$ cat config.mk
export PLATFORM = ihp-sg13g2
export DESIGN_NAME = mul_sequencer
export DESIGN_NICKNAME = d
export VERILOG_FILES = /design/src/rtl/mul_sequencer.sv
export SDC_FILE = /design/constraint.sdc
export NUM_CORES = 1
export LEC_CHECK = 0
export BUFFER_PORTS_ARGS = -buffer_cell sg13g2_buf_2
export CORE_MARGIN = 20
export CORE_UTILIZATION = 44
export DETAILED_ROUTE_END_ITERATION = 8
export PLACE_DENSITY_LB_ADDON = 0.08
export REMOVE_ABC_BUFFERS = 1
export SETUP_SLACK_MARGIN = 0.5
export SYNTH_ARGS = -nofsm -noshare
export SYNTH_HDL_FRONTEND = slang
export SYNTH_SLANG_ARGS = --single-unit
export TNS_END_PERCENT = 30
$ cat constraint.sdc
create_clock -name clk -period 0.9 [get_ports clk]
set_input_delay 0.09 -clock clk [delete_from_list [all_inputs] [get_ports clk]]
set_output_delay 0.09 -clock clk [all_outputs]
set_load 0.02 [all_outputs]
$ cat src/rtl/mul_sequencer.sv
// ============================================================================
// Module   : mul_sequencer
// Brief    : Valid/ready front end for the Booth radix-2 multiplier, with a
//            watchdog that aborts a multiplication that never completes.
// Revision : 1.0 - initial release
// ============================================================================
`default_nettype none

module mul_sequencer #(
    parameter int TIMEOUT = 31,
    parameter int CNT_W   = 5
) (
    input  logic        clk,
    input  logic        rst,
    input  logic        in_valid,
    output logic        in_ready,
    input  logic [7:0]  in_a,
    input  logic [7:0]  in_b,
    output logic        mul_start,
    output logic [7:0]  mul_multiplier,
    output logic [7:0]  mul_multiplicand,
    input  logic [15:0] mul_product,
    input  logic        mul_done,
    output logic        out_valid,
    input  logic        out_ready,
    output logic [15:0] out_product,
    output logic        out_err,
    output logic        busy
);

    typedef enum logic [1:0] {
        S_IDLE   = 2'd0,
        S_START  = 2'd1,
        S_WAIT   = 2'd2,
        S_RESULT = 2'd3
    } state_t;

    localparam logic [CNT_W-1:0] c_WDOG_LAST = CNT_W'(TIMEOUT - 1);

    state_t            r_state;
    state_t            w_next;
    logic [7:0]        r_a;
    logic [7:0]        r_b;
    logic [15:0]       r_prod;
    logic              r_err;
    logic [CNT_W-1:0]  r_wdog;
    logic              w_done_ok;
    logic              w_timeout;

    // Watchdog is still zero in the first WAIT cycle, which masks a stale done.
    assign w_done_ok = mul_done && (r_wdog != '0);
    assign w_timeout = (r_wdog == c_WDOG_LAST);

    always_ff @(posedge clk or negedge rst) begin
        if (!rst) begin
            r_state <= S_IDLE;
        end else begin
            r_state <= w_next;
        end
    end

    always_comb begin
        w_next    = r_state;
        in_ready  = 1'b0;
        mul_start = 1'b0;
        out_valid = 1'b0;
        busy      = 1'b1;
        case (r_state)
            S_IDLE: begin
                in_ready = 1'b1;
                busy     = 1'b0;
                if (in_valid) begin
                    w_next = S_START;
                end
            end
            S_START: begin
                mul_start = 1'b1;
                w_next    = S_WAIT;
            end
            S_WAIT: begin
                if (w_done_ok || w_timeout) begin
                    w_next = S_RESULT;
                end
            end
            S_RESULT: begin
                out_valid = 1'b1;
                if (out_ready) begin
                    w_next = S_IDLE;
                end
            end
            default: w_next = S_IDLE;
        endcase
    end

    always_ff @(posedge clk or negedge rst) begin
        if (!rst) begin
            r_a    <= '0;
            r_b    <= '0;
            r_prod <= '0;
            r_err  <= 1'b0;
            r_wdog <= '0;
        end else begin
            case (r_state)
                S_IDLE: begin
                    if (in_valid) begin
                        r_a <= in_a;
                        r_b <= in_b;
                    end
                end
                S_START: begin
                    r_wdog <= '0;
                end
                S_WAIT: begin
                    r_wdog <= r_wdog + 1'b1;
                    // Done takes priority over a coincident timeout.
                    if (w_done_ok) begin
                        r_prod <= mul_product;
                        r_err  <= 1'b0;
                    end else if (w_timeout) begin
                        r_prod <= '0;
                        r_err  <= 1'b1;
                    end
                end
                default: begin
                end
            endcase
        end
    end

    assign mul_multiplier   = r_a;
    assign mul_multiplicand = r_b;
    assign out_product      = r_prod;
    assign out_err          = r_err;

endmodule

`default_nettype wire

* Yosys cells after proc, flatten, opt, wreduce, memory -nomap -nowiden *
Cells that the tools add are included.

cells by class
  add/sub/neg operators = 1
  equality and inequality tests = 7
  muxes and demuxes = 13
  reductions and logical operators = 9

operators by type and width
  cell                   number
  $mux W16               2
  $pmux W5 S2            1
  $pmux W2 S4            1
  $mux W1                6
  $mux W2                3
  $ne A2 B2 Y1 const B   3
  $add A5 B1 Y5 const B  1
  $eq A5 B5 Y1 const B   1
  $reduce_bool A5 Y1     1
  $eq A2 B2 Y1 const B   2
  $reduce_and A2 Y1      2
  $reduce_bool A2 Y1     2
  $reduce_and A3 Y1      1
  $eq A2 B1 Y1 const B   1
  $logic_not A2 Y1       1
  $logic_and A1 B1 Y1    1
  $logic_or A1 B1 Y1     1

storage, ports and cells
  register bits = 40
  bits of input ports = 37
  output and inout port bits = 37
  logic and storage cells = 36

* Depth between registers and ports, before layout *
Gate-level depths: netlist (run 1).

  word-level depth = 5
  gate-level depth with buffers = 5
  depth with buffers taken out = 4

* Least setup slack after synthesis (run 1) *
OpenSTA, ideal clock, no wires.

  path type = flip-flop to flip-flop
  start point = reg r_wdog[0]
  end point = reg r_prod[0], in the netlist out_product[0]
  setup time = 0.122 ns
  arrival = 0.809 ns
  data required time = 0.778 ns
  setup slack = -0.031 ns
  cell stages (with the launch flop) = 6
  path buffers = 1
  clock period less this slack = 0.931 ns
  cell sequence = dfrbpq_1 -> or4_1 -> a21oi_2 -> nor3_2 -> buf_8 -> o21ai_1

on the way
  longest elaborated chain between the ends = 4
  elaborated cells between the ends (all ways) = 6
  those cells by class = eq/ne: 1; mux: 1; reduce/logical: 4

RTL lines
  item                          line  source
  start: declaration            46    logic [CNT_W-1:0] r_wdog;
  start signal: assignment      114   r_wdog <= r_wdog + 1'b1;
  $reduce_bool A5 Y1            51    assign w_done_ok = mul_done && (r_wdog != '0);
  $logic_and A1 B1 Y1           51
  $reduce_bool A2 Y1 (no line)  -
  $reduce_and A2 Y1 (no line)   -
  end signal: assignment        117   r_prod <= mul_product;
  end: declaration              44    logic [15:0] r_prod;

Several ways; a longest one is shown, not always the timed one.
A chain may end at the register's enable or synchronous reset.

* Worst setup path in the final report (run 1) *
  start point = reg r_wdog[0]
  end point = reg r_prod[3], in the netlist out_product[3]

Same word-level chain as after synthesis.

==> results.py, run 1 <==
metrics = {
    "sta": {
        "hold_violations": 0,
        "holdWs_ps": 8.58,
        "rsz0062_at_grt": "yes",
        "slew_headroom_pct": 92.1,
        "min_period_ps": 953,
        "fmax_ghz": 1.05,
        "period_share_pct": 106,
        "clock_skew_ps": 2.65,
        "drv_fanout": 0,
        "drv_slew": 0,
        "setup_violations": 17,
        "setup_slack_ps": -52.7,
        "tightest_slew_ps": 198,
    },
    "cts": {
        "root_buffer": "buf_4",
        "tritoncts": "built",
        "cts-buffers-inserted": 9,
        "holdBufCountCts": 0,
        "htree_levels": 3,
        "clockBufferDepth": 2,
        "path_clk_slew_ps": 40,
        "cts.sinks": 40,
        "clock_latency_ps": 220,
    },
    "floorplan": {
        "start_util_pct": 46.9,
        "dieHeight_um": 124,
        "fp.dieArea_sq_mm": 0.0155,
        "top_level_ports": 74,
        "die_w_um": 124,
        "rows": 21,
        "taps": 0,
        "core_sq_mm": 0.00667,
    },
    "worst_setup_path": {
        "critPathTopFamily": "simple AND/OR/NAND/NOR gates",
        "cp-start-kind": "flop",
        "cpPeakStageDelay_ps": 230,
        "crit_chain": "or4_1 -> a21oi_2 -> nor3_2 -> buf_8 -> o21ai_1",
        "worstPathRequired_ps": 980,
        "cp_slowest_cell": "or4_1",
        "arrival_ps": 1030,
        "worstSetupPathType": "flop to flop",
        "worstPathMaxFanout": 8,
        "end_kind": "flop",
        "path_buf_inv": 1,
    },
    "pwr": {
        "p_leak_nw": 166,
        "vdd_drop_max_v": 0.0207,
        "power.density_mw_per_mm2": 1810,
    },
    "final_layout": {
        "final_cell_area_sq_mm": 0.00492,
        "regArea_sq_mm": 0.00203,
        "multi_input_area_sq_mm": 0.00106,
        "drive_above_1_share_pct": 58.7,
        "antenna_cells": 0,
        "nets": 308,
        "num-fill-cells": 266,
        "areaGrowthSynthToFinish_pct": 57.0,
    },
    "placed_design": {
        "io_buffers": 73,
        "gp_congestion": 0.531,
        "dpl_cell_area_sq_mm": 0.00392,
        "dpl.hpwl_um": 5500,
    },
    "routing": {
        "drcViolationCount": 0,
        "wire_per_inst_um": 28.7,
        "first_pass_iters": 4,
        "drtIter0Drc": 53,
        "via_per_inst": 5.64,
        "vias": 1518,
        "wl_um": 7710,
        "drtAntennaViolNets": 0,
    },
    "grt": {
        "grt_pass1_vias": 1566,
        "grt_usage_pct": 6.83,
        "grt_max_degree": 9,
        "antenna_found_initial": 0,
        "grt_pass1_wl_um": 11500,
        "grt.overflow.total": 0,
    },
    "outcome": {
        "status": "finished, violations left",
        "violations": "setup timing",
    },
    "synthesis": {
        "synth-compound-area-share_pct": 10.0,
        "ys_warn_count": 1,
        "ys_types": 25,
        "synth_xor_xnor_area_share_pct": 0,
        "ys_seq_area_share_pct": 62.6,
        "synth-simple-area-share_pct": 12.4,
        "synthesis.area_sq_mm": 0.00313,
        "syn_inst": 158,
        "yosys-mux-area-fraction_pct": 9.28,
        "synth_comb_area_leader": "simple AND/OR/NAND/NOR gates",
        "synth-seq-cells": 40,
        "avgSynthCellArea_sq_um": 19.8,
    },
    "job": {
        "max_cap_viol_count": 0,
    },
    "min_path": {
        "hold_path_class": "primary input to flop",
    },
}
==> layer usage <==
layer / vias to the layer above / wire length, um / track usage (%)
Metal5: - / 0 / 0
Metal4: 0 / 194 / 0.0605
Metal3: 39 / 2870 / 9.02
Metal2: 704 / 4650 / 19.6
Metal1: 775 / - / -
==> synth_stat cells <==
cell / count / share of area, %
and2_1: 3 / 0.87
a21o_1: 1 / 0.41
nand3b_1: 2 / 0.81
or3_2: 1 / 0.46
buf_2: 2 / 0.58
buf_4: 1 / 0.46
inv_1: 21 / 3.7
mux2_1: 16 / 9.3
nor2_2: 1 / 0.35
nor2_1: 2 / 0.46
dfrbpq_1: 40 / 63
nor2b_1: 3 / 0.87
nand2b_1: 3 / 0.87
nor3_1: 4 / 1.2
a21oi_1: 6 / 1.7
nand3_1: 2 / 0.58
nor3_2: 1 / 0.52
or4_1: 1 / 0.46
buf_8: 1 / 0.75
nor4_1: 1 / 0.35
a21oi_2: 2 / 0.93
buf_1: 1 / 0.23
nand2b_2: 1 / 0.46
o21ai_1: 24 / 7.0
nand2_1: 18 / 4.2
==> stage by stage <==
stage                     std cells  setup TNS [ps]  worst slack [ps]  util (%)  power [W]
final                           269            -359             -52.7      73.7    0.00889
after floorplan                 153           -6080              -289         -    0.00527
after CTS                       264           -85.8             -33.1      71.5    0.00864
after detailed placement        247            -688             -78.0      58.7    0.00641
after global placement          247               0              23.7      58.7    0.00632
after global routing            269           -1410              -114      73.7    0.00928
==> timing repair <==
| action | CTS | global route |
|---|---|---|
| endpoints found under the hold margin | 0 | 1 |
| pin swaps | 10 | 10 |
| endpoints found under the setup margin | 85 | 85 |
| gates resized for setup | 89 | 17 |
| setup buffers | 8 | 5 |
==> layout make-up <==
cell class | instances | share of cell area, %
clock buffers | 9 | 2.66
flip-flops and latches | 40 | 41.3
repair buffers | 107 | 32.2
multi-input cells | 92 | 21.5
inverters | 21 | 2.36
==> placed cells by master, fill, tap and decap left out, types with 2 or more instances in the layout <==
cell / netlist / layout
buf_1: 1 / 15
inv_1: 21 / 20
o21ai_1: 24 / 24
nand3b_1: 2 / 2
nand3_1: 2 / 2
nor2b_2: 0 / 2
mux2_1: 16 / 16
buf_4: 1 / 12
nor3_2: 1 / 3
nand2b_1: 3 / 3
a21oi_2: 2 / 6
buf_8: 1 / 43
dfrbpq_2: 0 / 38
nand2_1: 18 / 17
a21oi_1: 6 / 2
buf_2: 2 / 46
nor2_2: 1 / 2
nor3_1: 4 / 2
dfrbpq_1: 40 / 2
and2_1: 3 / 2
==> kinds of logic after synthesis <==
family / count (synthesis)
AOI/OAI and AO/OA: 33
buffers and inverters: 26
DFF: 40
and+or+nand+nor: 43
muxes: 16
==> registers in the layout, indices dropped and copies added, names as in the netlist <==
signal            cells
out_product          16
mul_multiplicand      8
mul_multiplier        8
r_wdog                5
r_state               2
out_err               1
==> power by group <==
part           internal [W]  switching, W
registers           0.00376      0.000496
clock network      0.000366      0.000378
logic               0.00240       0.00150
==> path summary, 6_finish.rpt <==
kind                                  from                  end  slack (ps)  depth (start not counted)
hold reg to reg            out_product[14]      out_product[14]         320                          2
min in group asynchronous              rst      out_product[10]         100                          1
setup / recovery                 r_wdog[0]       out_product[3]         -50                          5
max in group asynchronous              rst  mul_multiplicand[4]         530                          2
setup reg to reg                 r_wdog[0]       out_product[3]         -50                          5
hold / removal                   out_ready           r_state[1]           9                          2
(Power assumes the default switching activity.)
==> run 2, diff against run 1 <==
--- a/config.mk
+++ b/config.mk
@@ -6,8 +6,10 @@
 export NUM_CORES = 1
 export LEC_CHECK = 0
 export BUFFER_PORTS_ARGS = -buffer_cell sg13g2_buf_2
+export CELL_PAD_IN_SITES_DETAIL_PLACEMENT = 0
+export CELL_PAD_IN_SITES_GLOBAL_PLACEMENT = 1
 export CORE_MARGIN = 20
-export CORE_UTILIZATION = 44
+export CORE_UTILIZATION = 35
 export DETAILED_ROUTE_END_ITERATION = 8
 export PLACE_DENSITY_LB_ADDON = 0.08
 export REMOVE_ABC_BUFFERS = 1
==> run 2 against run 1 <==
Compared with the run above:
- the flow still finishes with violations (setup timing)
- final cell count up 3.7%
- hold slack better by 1.2 ps
- clock power about the same
- register-to-register slack improved by 50 ps
- total power fell by 4.6%
- sequential share of layout area is 0.28 points lower
- flip-flop and latch count is the same
- clock skew about the same
- sequential power fell by 4%
- critical path type unchanged
- critical endpoint is now out_product[15]
- largest cell class unchanged
- largest power group unchanged
==> results.py, run 2 (synthesis results as in run 1) <==
metrics = {
    "placed_design": {
        "io_buffers": 73,
        "gp_congestion": 0.518,
        "pre_cts_ws_ps": -33.9,
        "place_inst": 252,
        "dpl.hpwl_um": 5590,
    },
    "grt": {
        "grt_usage_pct": 5.51,
        "grt.overflow.total": 0,
        "grt_max_degree": 9,
        "grt_pass1_wl_um": 10500,
        "antenna_found_initial": 0,
        "grt_pass1_vias": 1511,
    },
    "sta": {
        "slew_headroom_pct": 90.8,
        "drv_slew": 0,
        "drv_fanout": 0,
        "rsz0062_at_grt": "yes",
        "clock_skew_ps": 2.94,
        "hold_violations": 0,
        "tightest_slew_ps": 231,
        "setup_violations": 1,
        "fmax_ghz": 1.10,
        "setup_slack_ps": -5.08,
        "min_period_ps": 905,
        "holdWs_ps": 9.81,
        "period_share_pct": 101,
    },
    "min_path": {
        "hp-start": "out_ready",
        "hold_path_class": "primary input to flop",
    },
    "floorplan": {
        "die_w_um": 135,
        "rows": 24,
        "start_util_pct": 36.7,
        "core_sq_mm": 0.00853,
        "taps": 0,
        "dieHeight_um": 135,
        "fp.dieArea_sq_mm": 0.0181,
        "top_level_ports": 74,
    },
    "worst_setup_path": {
        "crit_chain": "or4_1 -> a21oi_2 -> nor3_2 -> buf_1 -> buf_1 -> o21ai_1",
        "worstPathRequired_ps": 1000,
        "arrival_ps": 1010,
        "worstReg2RegEnd": "out_product[15]",
        "rr_worst_depth": 6,
        "worstSetupPathType": "flop to flop",
        "cp-start-kind": "flop",
        "startpoint": "r_wdog[0]",
        "cp_slowest_cell": "or4_1",
        "worstPathMaxFanout": 5,
        "end_kind": "flop",
        "r2r_slack_ps": -5,
        "endpoint": "out_product[15]",
        "reg2reg_from": "r_wdog[0]",
        "cpPeakStageDelay_ps": 220,
        "cpMostUsedCell": "buf_1",
    },
    "cts": {
        "cts-buffers-inserted": 9,
        "cts.sinks": 40,
        "clockBufferDepth": 2,
        "htree_levels": 3,
        "tritoncts": "built",
        "clock_latency_ps": 220,
        "path_clk_slew_ps": 40,
        "root_buffer": "buf_4",
    },
    "final_layout": {
        "final_util_pct": 57.1,
        "nets": 318,
        "antenna_cells": 0,
        "largest_reg_flops": 16,
        "areaGrowthSynthToFinish_pct": 55.7,
        "final_common_cell": "buf_2",
        "num-fill-cells": 467,
        "layout_common_cells": "buf_2 (56), buf_8 (32), buf_1 (25)",
        "drive_above_1_share_pct": 49.1,
        "final_cells": 279,
    },
    "pwr": {
        "vdd_drop_max_v": 0.0238,
        "p_sw_share_pct": 26.6,
        "p_switching_w": 0.00226,
        "total_power_w": 0.00848,
        "internal_power_w": 0.00622,
        "clockPowerShare_pct": 8.8,
        "power.density_mw_per_mm2": 1740,
        "p_leak_nw": 273,
        "comb_power_share_pct": 42.9,
        "seqPwrFrac_pct": 48.3,
    },
    "job": {
        "max_cap_viol_count": 0,
    },
    "routing": {
        "vias": 1431,
        "first_pass_iters": 4,
        "via_per_inst": 5.13,
        "drcViolationCount": 0,
        "wire_per_inst_um": 26.1,
        "wl_um": 7290,
        "drtIter0Drc": 50,
        "drtAntennaViolNets": 0,
    },
    "outcome": {
        "status": "finished, violations left",
        "violations": "setup timing",
    },
}
[run 2: cell types whose count changed in the layout (fill, tap and decap cells not counted), moves of 3 or more]
| cell | delta |
|---|---|
| buf_16 | +3 |
| dfrbpq_1 | +17 |
| buf_2 | +10 |
| buf_8 | -11 |
| buf_1 | +10 |
| dfrbpq_2 | -17 |
[run 2: repair_timing]
item,4_1_cts,5_1_grt
gates cloned,0,0
pin swaps,7,10
hold endpoints to repair,1,1
setup endpoints to repair,101,101
setup buffers,12,6
gates resized for setup,29,48
[run 2: worst max-delay path, delay by kind of cell, from the launching register on]
kind	cells	cell delay, ps
buf+inv	2	130
simple gates	2	300
compound gates	2	150
flops	1	200
[run 2: metal layers]
layer / track usage, % / up-vias / wire [um]
Metal1: - / 799 / -
Metal2: 14.9 / 628 / 4250
Metal3: 7.99 / 4 / 2990
Metal4: 0 / 0 / 48
Metal5: 0 / - / 0
[run 2: stage by stage]
step	TNS (ps)	cell area [sq um]
finish	-5.08	4870
global route	-375	4870
CTS	0	4400
detailed placement	-137	3980
global placement	0	3980
floorplan	-6080	3070
[run 2: power groups by stage]
stage	Sequential [W]	Clock, W	Combinational, W
2_1_floorplan	0.00435	0	0.000922
3_3_place_gp	0.00391	0	0.00245
3_5_place_dp	0.00393	0	0.00250
4_1_cts	0.00394	0.000778	0.00287
5_1_grt	0.00417	0.000842	0.00388
6_report	0.00410	0.000747	0.00364
[run 2: final cells by class]
class	instances	area, sq um	share of cell area (%)
inverters	21	120	2.46
flip-flops and latches	40	2000	41.0
clock buffers	9	131	2.68
multi-input cells	92	1030	21.1
repair buffers	117	1590	32.7
[run 2: worst min path at each step]
| stage | end | slack (ps) | cells past startpoint |
|---|---|---|---|
| final | r_state[1] | 10 | 2 |
| after global routing | r_state[1] | -1 | 2 |
| after CTS | r_state[1] | -6 | 2 |
| after detailed placement | r_state[1] | 230 | 2 |
| after global placement | r_state[1] | 240 | 2 |
| after floorplan | r_state[1] | 160 | 1 |
